==> src/rtl/mem_arb_pkg.sv <==
// Shared encodings for mem_port_arbiter: FSM states, fixed fetch-side request
// fields and the data value returned for an aborted access.
package mem_arb_pkg;

  typedef enum logic [1:0] {
    IDLE  = 2'd0,
    GNT_I = 2'd1,
    GNT_D = 2'd2,
    DONE  = 2'd3
  } arb_state_e;

  localparam logic        FETCH_WE   = 1'b0;
  localparam logic [3:0]  FETCH_BE   = 4'hF;
  localparam logic [31:0] ABORT_DATA = 32'h0000_0000;

  // Saturating increment of the fairness counter.
  function automatic logic [3:0] fair_inc(input logic [3:0] cnt, input logic [3:0] limit);
    return (cnt >= limit) ? limit : cnt + 4'd1;
  endfunction

endpackage

==> src/rtl/mem_port_arbiter_if.sv <==
// Bundle of the fetch, data and memory-side signals of mem_port_arbiter.
// slave = arbiter view, master = requester/memory environment view.
interface mem_port_arbiter_if;

  logic        if_req;
  logic [31:0] if_addr;
  logic [31:0] if_rdata;
  logic        if_ready;
  logic        if_stall;

  logic        me_req;
  logic        me_we;
  logic [3:0]  me_be;
  logic [31:0] me_addr;
  logic [31:0] me_wdata;
  logic [31:0] me_rdata;
  logic        me_ready;
  logic        me_stall;

  logic        mem_req;
  logic        mem_we;
  logic [3:0]  mem_be;
  logic [31:0] mem_addr;
  logic [31:0] mem_wdata;
  logic [31:0] mem_rdata;
  logic        mem_ack;

  logic        err;

  modport slave (
    input  if_req, if_addr,
    input  me_req, me_we, me_be, me_addr, me_wdata,
    input  mem_rdata, mem_ack,
    output if_rdata, if_ready, if_stall,
    output me_rdata, me_ready, me_stall,
    output mem_req, mem_we, mem_be, mem_addr, mem_wdata,
    output err
  );

  modport master (
    output if_req, if_addr,
    output me_req, me_we, me_be, me_addr, me_wdata,
    output mem_rdata, mem_ack,
    input  if_rdata, if_ready, if_stall,
    input  me_rdata, me_ready, me_stall,
    input  mem_req, mem_we, mem_be, mem_addr, mem_wdata,
    input  err
  );

endinterface

==> src/rtl/mem_arb_watchdog.sv <==
// Counts cycles an access spends granted; flags a timeout on the TIMEOUT-th
// granted cycle without an acknowledge.
module mem_arb_watchdog #(
  parameter int TIMEOUT = 255
) (
  input  logic clock,
  input  logic reset,
  input  logic active,
  input  logic ack,
  output logic timeout
);

  // Counter only has to reach TIMEOUT-1; leaving the grant clears it.
  localparam int CW = (TIMEOUT < 2) ? 1 : $clog2(TIMEOUT);

  logic [CW-1:0] cnt_q;
  logic [CW-1:0] cnt_d;

  always_comb begin
    cnt_d = '0;
    if (active) begin
      cnt_d = cnt_q + CW'(1);
    end
  end

  always_ff @(posedge clock or posedge reset) begin
    if (reset) begin
      cnt_q <= '0;
    end else begin
      cnt_q <= cnt_d;
    end
  end

  assign timeout = active && !ack && (cnt_q == CW'(TIMEOUT - 1));

endmodule

==> src/rtl/mem_port_arbiter.sv <==
// Arbitrates one single-port memory between fetch and data requesters, data first
// with a fairness bound on fetch starvation. Optional watchdog: MEM_ARB_TIMEOUT_EN.
module mem_port_arbiter
  import mem_arb_pkg::*;
#(
  parameter int FAIR_LIMIT = 4,
  parameter int TIMEOUT    = 255
) (
  input  logic              clock,
  input  logic              reset,
  mem_port_arbiter_if.slave bus
);

  if ((FAIR_LIMIT < 1) || (FAIR_LIMIT > 15)) begin : g_bad_fair_limit
    $error("mem_port_arbiter: FAIR_LIMIT must be in 1..15");
  end
  if (TIMEOUT < 1) begin : g_bad_timeout
    $error("mem_port_arbiter: TIMEOUT must be at least 1");
  end

  localparam logic [3:0] FAIR_LIM = 4'(FAIR_LIMIT);

  arb_state_e  state_q,     state_d;
  logic [3:0]  fair_cnt_q,  fair_cnt_d;
  logic        mem_req_q,   mem_req_d;
  logic        mem_we_q,    mem_we_d;
  logic [3:0]  mem_be_q,    mem_be_d;
  logic [31:0] mem_addr_q,  mem_addr_d;
  logic [31:0] mem_wdata_q, mem_wdata_d;
  logic [31:0] if_rdata_q,  if_rdata_d;
  logic [31:0] me_rdata_q,  me_rdata_d;
  logic        if_ready_q,  if_ready_d;
  logic        me_ready_q,  me_ready_d;

  logic        in_grant;
  logic        timeout;
  logic        complete;
  logic [31:0] resp_data;

  assign in_grant  = (state_q == GNT_I) || (state_q == GNT_D);
  assign complete  = in_grant && (bus.mem_ack || timeout);
  assign resp_data = bus.mem_ack ? bus.mem_rdata : ABORT_DATA;

`ifdef MEM_ARB_TIMEOUT_EN
  logic err_q, err_d;

  mem_arb_watchdog #(
    .TIMEOUT (TIMEOUT)
  ) u_watchdog (
    .clock   (clock),
    .reset   (reset),
    .active  (in_grant),
    .ack     (bus.mem_ack),
    .timeout (timeout)
  );

  assign err_d = err_q || timeout;

  always_ff @(posedge clock or posedge reset) begin
    if (reset) begin
      err_q <= 1'b0;
    end else begin
      err_q <= err_d;
    end
  end

  assign bus.err = err_q;
`else
  assign timeout = 1'b0;
  assign bus.err = 1'b0;
`endif

  always_comb begin
    state_d     = state_q;
    fair_cnt_d  = fair_cnt_q;
    mem_req_d   = mem_req_q;
    mem_we_d    = mem_we_q;
    mem_be_d    = mem_be_q;
    mem_addr_d  = mem_addr_q;
    mem_wdata_d = mem_wdata_q;
    if_rdata_d  = if_rdata_q;
    me_rdata_d  = me_rdata_q;
    if_ready_d  = 1'b0;
    me_ready_d  = 1'b0;

    unique case (state_q)
      IDLE: begin
        if (!bus.if_req) begin
          fair_cnt_d = 4'd0;
        end
        // Data wins unless fetch has waited out FAIR_LIMIT data grants.
        if (bus.me_req && !(bus.if_req && (fair_cnt_q == FAIR_LIM))) begin
          state_d     = GNT_D;
          mem_req_d   = 1'b1;
          mem_we_d    = bus.me_we;
          mem_be_d    = bus.me_be;
          mem_addr_d  = bus.me_addr;
          mem_wdata_d = bus.me_wdata;
          if (bus.if_req) begin
            fair_cnt_d = fair_inc(fair_cnt_q, FAIR_LIM);
          end
        end else if (bus.if_req) begin
          state_d     = GNT_I;
          mem_req_d   = 1'b1;
          mem_we_d    = FETCH_WE;
          mem_be_d    = FETCH_BE;
          mem_addr_d  = bus.if_addr;
          mem_wdata_d = 32'h0000_0000;
          fair_cnt_d  = 4'd0;
        end
      end

      GNT_I, GNT_D: begin
        if (complete) begin
          state_d   = DONE;
          mem_req_d = 1'b0;
          if (state_q == GNT_I) begin
            if_rdata_d = resp_data;
            if_ready_d = 1'b1;
          end else begin
            me_rdata_d = resp_data;
            me_ready_d = 1'b1;
          end
        end
      end

      DONE: begin
        state_d = IDLE;
      end
    endcase
  end

  always_ff @(posedge clock or posedge reset) begin
    if (reset) begin
      state_q     <= IDLE;
      fair_cnt_q  <= 4'd0;
      mem_req_q   <= 1'b0;
      mem_we_q    <= 1'b0;
      mem_be_q    <= 4'h0;
      mem_addr_q  <= 32'h0;
      mem_wdata_q <= 32'h0;
      if_rdata_q  <= 32'h0;
      me_rdata_q  <= 32'h0;
      if_ready_q  <= 1'b0;
      me_ready_q  <= 1'b0;
    end else begin
      state_q     <= state_d;
      fair_cnt_q  <= fair_cnt_d;
      mem_req_q   <= mem_req_d;
      mem_we_q    <= mem_we_d;
      mem_be_q    <= mem_be_d;
      mem_addr_q  <= mem_addr_d;
      mem_wdata_q <= mem_wdata_d;
      if_rdata_q  <= if_rdata_d;
      me_rdata_q  <= me_rdata_d;
      if_ready_q  <= if_ready_d;
      me_ready_q  <= me_ready_d;
    end
  end

  assign bus.mem_req   = mem_req_q;
  assign bus.mem_we    = mem_we_q;
  assign bus.mem_be    = mem_be_q;
  assign bus.mem_addr  = mem_addr_q;
  assign bus.mem_wdata = mem_wdata_q;
  assign bus.if_rdata  = if_rdata_q;
  assign bus.me_rdata  = me_rdata_q;
  assign bus.if_ready  = if_ready_q;
  assign bus.me_ready  = me_ready_q;
  assign bus.if_stall  = bus.if_req && !if_ready_q;
  assign bus.me_stall  = bus.me_req && !me_ready_q;

endmodule

==> src/flat_wrapper.sv <==
// flat-port wrapper written by rule: the top's interface ports become plain ports
module mem_port_arbiter_flat import mem_arb_pkg::*;
#(
  parameter int FAIR_LIMIT = 4,
  parameter int TIMEOUT    = 255
)
  (clock, reset, bus_if_req, bus_if_addr, bus_me_req, bus_me_we, bus_me_be, bus_me_addr, bus_me_wdata, bus_mem_rdata, bus_mem_ack, bus_if_rdata, bus_if_ready, bus_if_stall, bus_me_rdata, bus_me_ready, bus_me_stall, bus_mem_req, bus_mem_we, bus_mem_be, bus_mem_addr, bus_mem_wdata, bus_err);
  mem_port_arbiter_if bus_i ();
  input  logic clock;
  input  logic reset;
  input wire logic [$bits(bus_i.if_req)-1:0] bus_if_req;
  input wire logic [$bits(bus_i.if_addr)-1:0] bus_if_addr;
  input wire logic [$bits(bus_i.me_req)-1:0] bus_me_req;
  input wire logic [$bits(bus_i.me_we)-1:0] bus_me_we;
  input wire logic [$bits(bus_i.me_be)-1:0] bus_me_be;
  input wire logic [$bits(bus_i.me_addr)-1:0] bus_me_addr;
  input wire logic [$bits(bus_i.me_wdata)-1:0] bus_me_wdata;
  input wire logic [$bits(bus_i.mem_rdata)-1:0] bus_mem_rdata;
  input wire logic [$bits(bus_i.mem_ack)-1:0] bus_mem_ack;
  output wire logic [$bits(bus_i.if_rdata)-1:0] bus_if_rdata;
  output wire logic [$bits(bus_i.if_ready)-1:0] bus_if_ready;
  output wire logic [$bits(bus_i.if_stall)-1:0] bus_if_stall;
  output wire logic [$bits(bus_i.me_rdata)-1:0] bus_me_rdata;
  output wire logic [$bits(bus_i.me_ready)-1:0] bus_me_ready;
  output wire logic [$bits(bus_i.me_stall)-1:0] bus_me_stall;
  output wire logic [$bits(bus_i.mem_req)-1:0] bus_mem_req;
  output wire logic [$bits(bus_i.mem_we)-1:0] bus_mem_we;
  output wire logic [$bits(bus_i.mem_be)-1:0] bus_mem_be;
  output wire logic [$bits(bus_i.mem_addr)-1:0] bus_mem_addr;
  output wire logic [$bits(bus_i.mem_wdata)-1:0] bus_mem_wdata;
  output wire logic [$bits(bus_i.err)-1:0] bus_err;
  assign bus_i.if_req = bus_if_req;
  assign bus_i.if_addr = bus_if_addr;
  assign bus_i.me_req = bus_me_req;
  assign bus_i.me_we = bus_me_we;
  assign bus_i.me_be = bus_me_be;
  assign bus_i.me_addr = bus_me_addr;
  assign bus_i.me_wdata = bus_me_wdata;
  assign bus_i.mem_rdata = bus_mem_rdata;
  assign bus_i.mem_ack = bus_mem_ack;
  assign bus_if_rdata = bus_i.if_rdata;
  assign bus_if_ready = bus_i.if_ready;
  assign bus_if_stall = bus_i.if_stall;
  assign bus_me_rdata = bus_i.me_rdata;
  assign bus_me_ready = bus_i.me_ready;
  assign bus_me_stall = bus_i.me_stall;
  assign bus_mem_req = bus_i.mem_req;
  assign bus_mem_we = bus_i.mem_we;
  assign bus_mem_be = bus_i.mem_be;
  assign bus_mem_addr = bus_i.mem_addr;
  assign bus_mem_wdata = bus_i.mem_wdata;
  assign bus_err = bus_i.err;
  mem_port_arbiter #(.FAIR_LIMIT(FAIR_LIMIT), .TIMEOUT(TIMEOUT)) u_core (.clock(clock), .reset(reset), .bus(bus_i));
endmodule
==> config.mk <==
export PLATFORM = ihp-sg13g2
export DESIGN_NAME = mem_port_arbiter_flat
export DESIGN_NICKNAME = d
export VERILOG_FILES = /design/src/rtl/mem_arb_pkg.sv /design/src/rtl/mem_port_arbiter_if.sv /design/src/rtl/mem_arb_watchdog.sv /design/src/rtl/mem_port_arbiter.sv /design/src/flat_wrapper.sv
export SDC_FILE = /design/constraint.sdc
export NUM_CORES = 1
export LEC_CHECK = 0
export ABC_AREA = 1
export BUFFER_PORTS_ARGS = -buffer_cell sg13g2_buf_2
export CORE_ASPECT_RATIO = 0.5
export CORE_MARGIN = 24
export CORE_UTILIZATION = 53
export CTS_BUF_LIST = sg13g2_buf_16
export CTS_CLUSTER_DIAMETER = 30
export CTS_CLUSTER_SIZE = 6
export DETAILED_ROUTE_END_ITERATION = 7
export GPL_TIMING_DRIVEN = 0
export PLACE_DENSITY = 0.88
export SLEW_MARGIN = 20
export SYNTH_ARGS = -nofsm -noshare
export SYNTH_HDL_FRONTEND = slang
export SYNTH_SLANG_ARGS = --single-unit
==> constraint.sdc <==
create_clock -name clock -period 7.54 [get_ports clock]
set_clock_uncertainty 0.1 [all_clocks]
set_input_delay 0 -clock clock [delete_from_list [all_inputs] [get_ports clock]]
set_output_delay 0 -clock clock [all_outputs]
set_load 0.1 [all_outputs]
==> results of run 1 <==
cells in the final DEF (no fill, tap or decap), drive strengths merged, types with 2 or more instances in the layout:
master       count
buf            431
dfrbpq         141
dlygate4sd3    135
inv            126
nand2          112
o21ai          101
nand3           37
a22oi           36
a21oi           33
nor2            10
nand4            2
kinds of logic (layout without fill, tap and decap cells):
kind of cell | after synthesis | count (layout) | share of synthesized area, %
AOI/OAI and AO/OA | 170 | 170 | 14.79
buffers and inverters | 154 | 692 | 9.706
DFF | 141 | 141 | 63.60
other | 1 | 1 | 0.06682
and+or+nand+nor | 165 | 165 | 11.84
per-stage QoR:
step                worst slack [ns]  util (%)  instance area [um2]  power [uW]
finish                         5.321     92.32                18330        5056
detailed placement             6.050     69.67                13840        3461
global placement               3.967     67.26                13360        3396
CTS                            5.627     92.32                18330        4912
floorplan                      4.826         -                10860        3008
global route                   5.291     92.32                18330        5174
power by group:
group | internal, uW | total (uW) | switching (uW)
Sequential | 1480 | 1620 | 144
Combinational | 504 | 2130 | 1620
Clock | 946 | 1300 | 358
Total | 2930 | 5060 | 2130
worst min-delay path: stages:
cell,delay [ns]
buf_2,0.06
inv_1,0.08
buf_1,0.21
registers in the layout (all words and copies together) (netlist names):
register,count
u_core.bus.mem_we,1
u_core.bus.mem_addr,32
u_core.bus.if_ready,1
u_core.bus.mem_wdata,32
u_core.state_q,2
u_core.bus.if_rdata,32
u_core.bus.me_ready,1
u_core.bus.me_rdata,32
u_core.bus.mem_be,4
u_core.bus.mem_req,1
u_core.fair_cnt_q,3
how the worst max path moves through the flow:
| stage | startpoint | endpoint | slack, ns | cells after the start |
|---|---|---|---|---|
| after floorplan | reset | u_core.bus.if_rdata[0]$_DFFE_PP0P_ | 4.83 | 1 |
| after global placement | reset | u_core.bus.me_rdata[15]$_DFFE_PP0P_ | 3.97 | 2 |
| after detailed placement | u_core.fair_cnt_q[0]$_DFFE_PP0P_ | u_core.state_q[0]$_DFFE_PP0P_ | 6.05 | 11 |
| after CTS | u_core.fair_cnt_q[0]$_DFFE_PP0P_ | u_core.bus.mem_addr[0]$_DFFE_PP0P_ | 5.63 | 10 |
| after global routing | u_core.fair_cnt_q[2]$_DFFE_PP0P_ | u_core.bus.mem_addr[4]$_DFFE_PP0P_ | 5.29 | 11 |
| final | u_core.fair_cnt_q[2]$_DFFE_PP0P_ | u_core.bus.mem_addr[4]$_DFFE_PP0P_ | 5.32 | 11 |
per-layer routing:
| metal | GRT usage [%] | vias up | share of wire, % |
|---|---|---|---|
| Metal1 | - | 3224 | - |
| Metal2 | 45.42 | 3801 | 53 |
| Metal3 | 18.01 | 784 | 32 |
| Metal4 | 4.702 | 26 | 15 |
| Metal5 | 0 | - | 0.40 |
area by class of cell:
type | count | share of cell area [%]
sequential | 141 | 37.67
timing repair buffer | 476 | 28.24
multi-input combinational | 335 | 15.78
clock buffer | 49 | 12.12
inverter | 113 | 3.394
buffer | 41 | 2.355
clock inverter | 13 | 0.3859
tie | 1 | 0.03958
==> out/metrics.csv, run 1 <==
stage,metric,value,unit
status,outcome,"finished, violations left",
status,failing checks,max-fanout violations,
floorplanning,IO Count,277,
synth,Netlist cell types,21,
cells_and_area,fill count,418,
pwr,Leak,0.3400,uW
cts,clock buffer depth,3,
detailed_routing,Post-Route WL,45910,um
critical_path,RR Endpoint,u_core.bus.mem_addr[4]$_DFFE_PP0P_,
detailed_routing,routed wire length per instance,39.28,um
sta,setup TNS,0,ns
cells_and_area,share of cells above drive strength 1,30.71,%
synth,synth cell count leaders,"dfrbpq_1 (141), nand2_1 (112), inv_1 (111)",
cts,CTS tree,done,
detailed_routing,wl on Metal2,24220,um
synth,top-area cell type share of the netlist area,63.60,%
sta,fin crit period,2.219,ns
cts,"CTS clk-pin slew, worst paths",0.02,ns
detailed_routing,post-detailed-route DRC marker count,0,
sta,final hold violation count,0,
detailed_routing,WL Metal4,6895,um
placed_design,Final HPWL DP,25980,um
cts,setup bufs post-CTS,0,
detailed_routing,Metal3 Wirelength,14610,um
detailed_routing,Via Count,7835,
critical_path,most frequent cell on the critical path,nand2_1,
floorplanning,Die Y,149.2,um
cells_and_area,Antenna Cells,0,
floorplanning,Initial Util,54.70,%
job,max-cap check violation count,0,
critical_path,arrival time worst endpoint,2.28,ns
detailed_routing,routed vias/inst,6.702,
critical_path,reg2reg start,u_core.fair_cnt_q[2]$_DFFE_PP0P_,
critical_path,Crit Path Max Fanout,8,
floorplanning,Rows,26,
synth,cell count after synthesis,631,
synth,largest cells by area after synthesis,"dfrbpq_1 (64%), o21ai_1 (8.4%), nand2_1 (7.5%), inv_1 (5.6%), a22oi_1 (3.6%)",
critical_path,crit end category,flop,
synth,synthesized cell area,10860,um2
floorplanning,die area,37380,um2
worst_hold_path,HP Class,input port to async pin,
critical_path,FF-to-FF setup slack,5.32,ns
synth,top-count cell post-synth,dfrbpq_1,
critical_path,"CP delay by family, top",buffers and inverters,
cts,"Clk Latency, worst-skew pair",0.28,ns
critical_path,critical path class,flop to flop,
cts,cts repair resizes,0,
critical_path,CP Buf/Inv Count,6,
floorplanning,tap cells,0,
pwr,Max VDD drop,0.006156,V
sta,fmax,450.7,MHz
cells_and_area,Storage cell area,6907,um2
critical_path,Worst Setup Start Kind,flop,
cells_and_area,synth-to-layout area growth,68.78,%
synth,top_reg_cell synth,dfrbpq_1,
global_routing,total global routing overflow,0,
sta,RSZ-0062 raised after global routing,no,
sta,slew margin rel.,88.78,%
detailed_routing,DRT iter0 DRCs,1209,
global_routing,global-route usage over all layers,16.04,%
sta,pins over their fanout limit,1,
critical_path,Critical Path Max Stage Delay,0.41,ns
global_routing,antenna violations before repair,0,
floorplanning,Die W,250.5,um
detailed_routing,DRT antenna net count,0,
critical_path,CP Cell Sequence,"nand2_1, inv_1, nand2_1, nand2_1, buf_8, buf_1, buf_2, buf_1, a21oi_1, a22oi_1, dlygate4sd3_1",
floorplanning,core area,19860,um2
synth,Synth Net Count,769,
pwr,PD cells,275.8,nW/um2
sta,Final setup viols,0,
critical_path,worst path required time,7.60,ns
sta,Final Cycle Share,29.43,%
cells_and_area,multi-input logic area,2894,um2
cells_and_area,final net count,1296,
detailed_routing,Initial DRT Pass Iterations,5,
placed_design,gp weighted congestion,0.5326,
global_routing,first-pass GRT wire length,65820,um
synth,register bit total from synthesis,141,
sta,Final Max Tran Viols,0,
global_routing,largest net degree at the start of global routing,17,
sta,Final Hold Slack,0.1239,ns
synth,register area share after synthesis,63.60,%
critical_path,cell depth of the worst flop-to-flop path,11,
placed_design,placed cells,972,
global_routing,vias in the first global route,7586,
synth,syn avg cell area,17.22,um2
cts,H-tree depth,5,
cts,root buffer cell,buf_16,
placed_design,IO Port Bufs,275,
synth,cell taking the most area after synthesis,dfrbpq_1,
synth,Syn. warnings,1,
sta,worst slew pin tran,0.2815,ns
cts,TritonCTS buffer count,49,
cells_and_area,post-route insts no fill,1169,
cts,clock sink total,141,
cts,hold_buf cts,135,
critical_path,CP max-delay cell,dlygate4sd3_1,
Power figures use the tool's default switching activity.
==> inputs of run 2 (changes only) <==
- ABC_AREA: 1 -> 0
- CORE_UTILIZATION: 53 -> 49
- PLACE_DENSITY: 0.88 -> 0.82
- clock period: 7.54 -> 2.3 ns (I/O delays scaled with it)
==> out/metrics.csv, run 2 <==
stage,metric,value,unit,change
synth,syn avg cell area,20.55,um2,+19%
detailed_routing,DRT iter0 DRCs,754,,-38%
critical_path,Critical Path Max Stage Delay,0.42,ns,about the same
status,failing checks,max-fanout violations,,
job,max-cap check violation count,0,,unchanged
global_routing,largest net degree at the start of global routing,17,,unchanged
placed_design,IO Port Bufs,275,,unchanged
floorplanning,IO Count,277,,unchanged
floorplanning,Initial Util,50.31,%,-4.4 points
sta,RSZ-0062 raised after global routing,no,,
cells_and_area,"commonest non-fill, non-tap cell in the layout",buf_2,,
sta,worst slew pin tran,0.2841,ns,+0.002626 ns
critical_path,arrival time worst endpoint,2.02,ns,-0.26 ns
sta,fmax,508.9,MHz,+13%
cts,clock buffer depth,3,,unchanged
sta,fin crit period,1.965,ns,-0.2537 ns
pwr,Max VDD drop,0.008437,V,+37%
detailed_routing,Initial DRT Pass Iterations,5,,unchanged
critical_path,worst setup path startpoint,u_core.state_q[0]$_DFFE_PP0P_,,
synth,top-count cell post-synth,dfrbpq_1,,
global_routing,first-pass GRT wire length,57770,um,-12%
placed_design,gp weighted congestion,0.5217,,-2.0%
detailed_routing,WL Metal4,5327,um,-23%
detailed_routing,routed wire length per instance,38.59,um,-1.7%
detailed_routing,wl on Metal2,22330,um,-7.8%
synth,Synth Net Count,661,,-14%
critical_path,critical path class,flop to flop,,
synth,cell taking the most area after synthesis,dfrbpq_1,,
floorplanning,Die Y,152.7,um,+2.3%
cts,"CTS clk-pin slew, worst paths",0.02,ns,about the same
sta,Final Max Tran Viols,0,,unchanged
floorplanning,tap cells,0,,unchanged
placed_design,Final HPWL DP,24670,um,-5.1%
cts,CTS tree,done,,
sta,Final WS setup,0.3350,ns,-4.986 ns
cts,setup bufs post-CTS,0,,unchanged
synth,top_reg_cell synth,dfrbpq_1,,
pwr,PD cells,903.7,nW/um2,+230%
synth,top-area cell type share of the netlist area,64.28,%,+0.69 points
placed_design,worst slack at placement,0.7420,ns,-5.308 ns
floorplanning,core area,21360,um2,+7.5%
global_routing,vias in the first global route,6696,,-12%
cts,TritonCTS buffer count,49,,unchanged
synth,largest cells by area after synthesis,"dfrbpq_1 (64%), mux2_1 (11%), a22oi_1 (3.8%), inv_1 (3.7%), o21ai_1 (3.4%)",,
cts,cts repair resizes,0,,unchanged
cts,"Clk Latency, worst-skew pair",0.28,ns,about the same
cells_and_area,share of cells above drive strength 1,34.54,%,+3.8 points
cells_and_area,Antenna Cells,0,,unchanged
sta,pins over their fanout limit,1,,unchanged
sta,Final setup viols,0,,unchanged
detailed_routing,routed vias/inst,6.420,,-4.2%
synth,register area share after synthesis,64.28,%,+0.69 points
critical_path,Crit Path Max Fanout,8,,unchanged
pwr,Leak,0.4399,uW,+29%
cells_and_area,most frequent cells in the layout,"buf_2 (304), dfrbpq_1 (141), dlygate4sd3_1 (136), inv_1 (86), mux2_1 (64)",,
global_routing,antenna violations before repair,0,,unchanged
global_routing,total global routing overflow,0,,unchanged
detailed_routing,Via Count,6747,,-14%
detailed_routing,DRT antenna net count,0,,unchanged
detailed_routing,Post-Route WL,40560,um,-12%
floorplanning,Rows,27,,+3.8%
cells_and_area,final net count,1178,,-9.1%
global_routing,global-route usage over all layers,13.31,%,-2.7 points
critical_path,reg2reg start,u_core.state_q[0]$_DFFE_PP0P_,,
sta,final hold violation count,0,,unchanged
critical_path,Worst Setup Start Kind,flop,,
synth,synthesized cell area,10750,um2,-1.1%
synth,register bit total from synthesis,141,,unchanged
status,outcome,"finished, violations left",,
critical_path,CP Cell Sequence,"buf_4, nor2_1, o21ai_1, buf_2, buf_1, buf_2, buf_1, a21oi_1, a22oi_1, dlygate4sd3_1",,
critical_path,worst path required time,2.36,ns,-5.24 ns
cts,clock sink total,141,,unchanged
floorplanning,die area,39320,um2,+5.2%
critical_path,crit end category,flop,,
detailed_routing,Metal3 Wirelength,12880,um,-12%
sta,setup TNS,0,ns,unchanged
sta,Final Cycle Share,85.43,%,+56 points
sta,slew margin rel.,88.67,%,-0.10 points
cts,H-tree depth,5,,unchanged
cts,hold_buf cts,136,,+0.74%
worst_hold_path,Hold Path Origin,bus_me_wdata[7],,
synth,Syn. warnings,1,,unchanged
worst_hold_path,HP Class,input port to flop,,
critical_path,CP max-delay cell,dlygate4sd3_1,,
synth,Netlist cell types,22,,+4.8%
cells_and_area,synth-to-layout area growth,68.95,%,
floorplanning,Die W,257.4,um,+2.8%
synth,cell count after synthesis,523,,-17%
synth,synth cell count leaders,"dfrbpq_1 (141), inv_1 (74), mux2_1 (64)",,
detailed_routing,post-detailed-route DRC marker count,0,,unchanged
cts,root buffer cell,buf_16,,
run 2: power by group:
part / switching [uW] / internal, uW
Combinational: 5040 / 1850
Clock: 1140 / 3100
Sequential: 448 / 4840
Total: 6620 / 9780
run 2: routing by layer:
layer	vias to the layer above	global-route usage, %	part of all wire, %
Metal1	2923	-	-
Metal2	3265	37.51	55
Metal3	555	14.95	32
Metal4	4	3.625	13
Metal5	-	0	0.071
run 2: path summary, 6_finish.rpt:
| kind | endpoint | slack, ns | depth (start not counted) |
|---|---|---|---|
| worst max-delay path | u_core.bus.mem_addr[6]$_DFFE_PP0P_ | 0.33 | 10 |
| worst min-delay path | u_core.bus.mem_wdata[7]$_DFFE_PP0P_ | 0.16 | 4 |
| worst max register to register | u_core.bus.mem_addr[6]$_DFFE_PP0P_ | 0.33 | 10 |
| worst min register to register | u_core.bus.mem_wdata[14]$_DFFE_PP0P_ | 0.20 | 2 |
| max in group asynchronous | u_core.bus.mem_wdata[18]$_DFFE_PP0P_ | 1.26 | 6 |
| min in group asynchronous | u_core.bus.mem_wdata[8]$_DFFE_PP0P_ | 0.25 | 4 |
run 2: cell families (layout without fill, tap and decap cells):
family / Yosys count / after routing / share of synthesized area, %
flip-flops: 141 / 141 / 64.28
buffers and inverters: 113 / 641 / 7.582
other: 1 / 1 / 0.06754
AO/OA/AOI/OAI: 114 / 114 / 10.37
multiplexers: 64 / 64 / 10.81
AND/OR/NAND/NOR: 90 / 90 / 6.889
run 2: layout make-up:
class | instances | area, um2
Clock inverter | 13 | 70.76
Timing Repair Buffer | 466 | 5115
Fill cell | 572 | 3202
Clock buffer | 49 | 2223
Buffer | 39 | 411.9
Sequential cell | 141 | 6907
Tie cell | 1 | 7.258
Inverter | 74 | 404.6
Multi-Input combinational cell | 268 | 3017
run 2: per-stage QoR:
step           instances  hold slack (ns)  total power, uW  instance area, um2  utilization [%]
6_report            1051           0.1646            16410               18160            85.01
2_1_floorplan        523        -0.001170             9945               10750                -
3_3_place_gp         798          0.06362            11210               13240            62.00
3_5_place_dp         853          0.06906            11380               13640            63.87
5_1_grt             1051           0.1547            16820               18160            85.01
4_1_cts             1051           0.1344            16120               18160            85.01
run 2: critical path, delay by kind of cell, from the launching register on:
family | cells | cell delay [ns]
buf+inv | 6 | 1.10
simple gates | 1 | 0.14
flops | 1 | 0.19
compound gates | 3 | 0.30
==> inputs of run 3 (changes only) <==
- clock period: 2.3 -> 1.96 ns (I/O delays scaled with it)
==> out/metrics.csv, run 3 (synthesized netlist as in run 2, its figures left out) <==
stage,metric,value,unit,change
status,outcome,"finished, violations left",,
status,failing checks,max-fanout violations,,
sta,pins over their fanout limit,1,,unchanged
critical_path,worst path required time,2.01,ns,-0.35 ns
critical_path,cell depth of the worst flop-to-flop path,9,,-1
pwr,PD cells,1060,nW/um2,+17%
detailed_routing,post-detailed-route DRC marker count,0,,unchanged
cells_and_area,share of cells above drive strength 1,35.20,%,+0.67 points
pwr,Final Power,19260,uW,+17%
critical_path,capture point of the worst path,u_core.bus.mem_addr[17]$_DFFE_PP0P_,,
critical_path,RR Endpoint,u_core.bus.mem_addr[17]$_DFFE_PP0P_,,
placed_design,gp weighted congestion,0.5217,,unchanged
cells_and_area,Antenna Cells,0,,unchanged
sta,fmax,533.3,MHz,+4.8%
cts,H-tree depth,5,,unchanged
detailed_routing,DRT iter0 DRCs,868,,+15%
detailed_routing,Initial DRT Pass Iterations,5,,unchanged
sta,worst slew pin tran,0.2841,ns,+0.00001287 ns
global_routing,antenna violations before repair,0,,unchanged
worst_hold_path,Hold Path Origin,bus_me_wdata[7],,
critical_path,FF-to-FF setup slack,0.09,ns,-0.25 ns
detailed_routing,Post-Route WL,40730,um,+0.42%
cells_and_area,final net count,1178,,unchanged
sta,fin crit period,1.875,ns,-0.09002 ns
critical_path,CP max-delay cell,dlygate4sd3_1,,
floorplanning,IO Count,277,,unchanged
critical_path,"CP delay by family, top",buffers and inverters,,
sta,RSZ-0062 raised after global routing,no,,
job,max-cap check violation count,0,,unchanged
critical_path,Crit Path Max Fanout,8,,unchanged
cells_and_area,most frequent cells in the layout,"buf_2 (310), dfrbpq_1 (141), dlygate4sd3_1 (136), inv_1 (86), mux2_1 (64)",,
global_routing,first-pass GRT wire length,57770,um,unchanged
pwr,Max VDD drop,0.01004,V,+19%
global_routing,vias in the first global route,6696,,unchanged
worst_hold_path,HP Class,input port to flop,,
placed_design,Final HPWL DP,24670,um,unchanged
pwr,Leak,0.4400,uW,about the same
detailed_routing,routed vias/inst,6.481,,+0.96%
placed_design,IO Port Bufs,275,,unchanged
critical_path,reg2reg start,u_core.state_q[0]$_DFFE_PP0P_,,
critical_path,CP Buf/Inv Count,6,,unchanged
detailed_routing,Via Count,6812,,+0.96%
cts,root buffer cell,buf_16,,
detailed_routing,routed wire length per instance,38.76,um,+0.42%
sta,Final setup viols,0,,unchanged
critical_path,Worst path depth,9,,-1
sta,Final Cycle Share,95.66,%,+10 points
floorplanning,Die Y,152.7,um,unchanged
cts,"CTS clk-pin slew, worst paths",0.02,ns,about the same
sta,slew margin rel.,88.67,%,about the same
cells_and_area,"commonest non-fill, non-tap cell in the layout",buf_2,,
cts,clock sink total,141,,unchanged
cells_and_area,Layout Utilization,85.07,%,about the same
sta,Final Max Tran Viols,0,,unchanged
floorplanning,Initial Util,50.31,%,unchanged
detailed_routing,DRT antenna net count,0,,unchanged
floorplanning,Die W,257.4,um,unchanged
floorplanning,core area,21360,um2,unchanged
critical_path,arrival time worst endpoint,1.93,ns,-0.09 ns
sta,final hold violation count,0,,unchanged
floorplanning,tap cells,0,,unchanged
cells_and_area,synth-to-layout area growth,69.09,%,about the same
floorplanning,Rows,27,,unchanged
critical_path,worst setup path startpoint,u_core.state_q[0]$_DFFE_PP0P_,,
floorplanning,die area,39320,um2,unchanged
cts,clock buffer depth,3,,unchanged
critical_path,Worst Setup Start Kind,flop,,
critical_path,crit end category,flop,,
critical_path,CP Cell Sequence,"buf_4, nor2_2, o21ai_1, buf_2, buf_1, buf_2, buf_1, a22oi_1, dlygate4sd3_1",,
global_routing,global-route usage over all layers,13.31,%,unchanged
cts,"Clk Latency, worst-skew pair",0.28,ns,about the same
cts,TritonCTS buffer count,49,,unchanged
cts,CTS tree,done,,
global_routing,largest net degree at the start of global routing,17,,unchanged
critical_path,critical path class,flop to flop,,
global_routing,total global routing overflow,0,,unchanged
critical_path,Critical Path Max Stage Delay,0.43,ns,about the same
==> run 3: per-layer routing <==
| layer | GRT usage, % | routed length (um) |
|---|---|---|
| Metal2 | 37.51 | 22300 |
| Metal3 | 14.95 | 12890 |
| Metal4 | 3.625 | 5515 |
| Metal5 | 0 | 27 |
==> run 3: how the worst min path moves through the flow <==
| stage | depth (start not counted) | slack [ns] | to |
|---|---|---|---|
| 6_report | 4 | 0.17 | u_core.bus.mem_wdata[7]$_DFFE_PP0P_ |
| 5_1_grt | 4 | 0.15 | u_core.bus.mem_wdata[7]$_DFFE_PP0P_ |
| 4_1_cts | 4 | 0.13 | u_core.bus.mem_wdata[14]$_DFFE_PP0P_ |
| 3_5_place_dp | 3 | 0.07 | u_core.bus.mem_wdata[28]$_DFFE_PP0P_ |
| 3_3_place_gp | 3 | 0.06 | u_core.bus.mem_wdata[15]$_DFFE_PP0P_ |
| 2_1_floorplan | 2 | -0.001 | u_core.bus.mem_wdata[0]$_DFFE_PP0P_ |
==> run 3: layout make-up <==
cell class / count / area [um2]
plain buffers: 39 / 413.7
clock buffers: 49 / 2223
clock inverters: 13 / 70.76
fillers: 570 / 3188
inverters: 74 / 404.6
multi-input cells: 268 / 3021
flip-flops and latches: 141 / 6907
tie cells: 1 / 7.258
repair buffers: 466 / 5124
==> run 3: tightest hold or removal path, cell delays in order <==
cell and delay, ns:
dlygate4sd3_1 0.36, buf_2 0.07, nand3_1 0.04, o21ai_1 0.04
==> run 3: report_power, final <==
part	internal, uW	switching (uW)	total, uW
Clock	3640	1340	4980
Combinational	2180	5910	8090
Sequential	5680	523	6200
Total	11500	7770	19300
==> run 3: what timing repair did <==
item                                   4_1_cts  5_1_grt
gates resized for setup                      0        7
setup endpoints to repair                    0       23
setup buffers                                0        0
endpoints found under the hold margin      138        0
hold buffers                               136        0
==> run 3: per-stage QoR <==
stage	cells	setup TNS (ns)	instance area, um2	setup WS [ns]	hold WS [ns]
2_1_floorplan	523	0	10750	0.4230	-0.001170
3_3_place_gp	798	-6.644	13240	-0.07133	0.06362
3_5_place_dp	853	0	13640	0.4020	0.06906
4_1_cts	1051	0	18160	0.1597	0.1344
5_1_grt	1051	0	18170	0.01379	0.1547
6_report	1051	0	18170	0.08502	0.1663
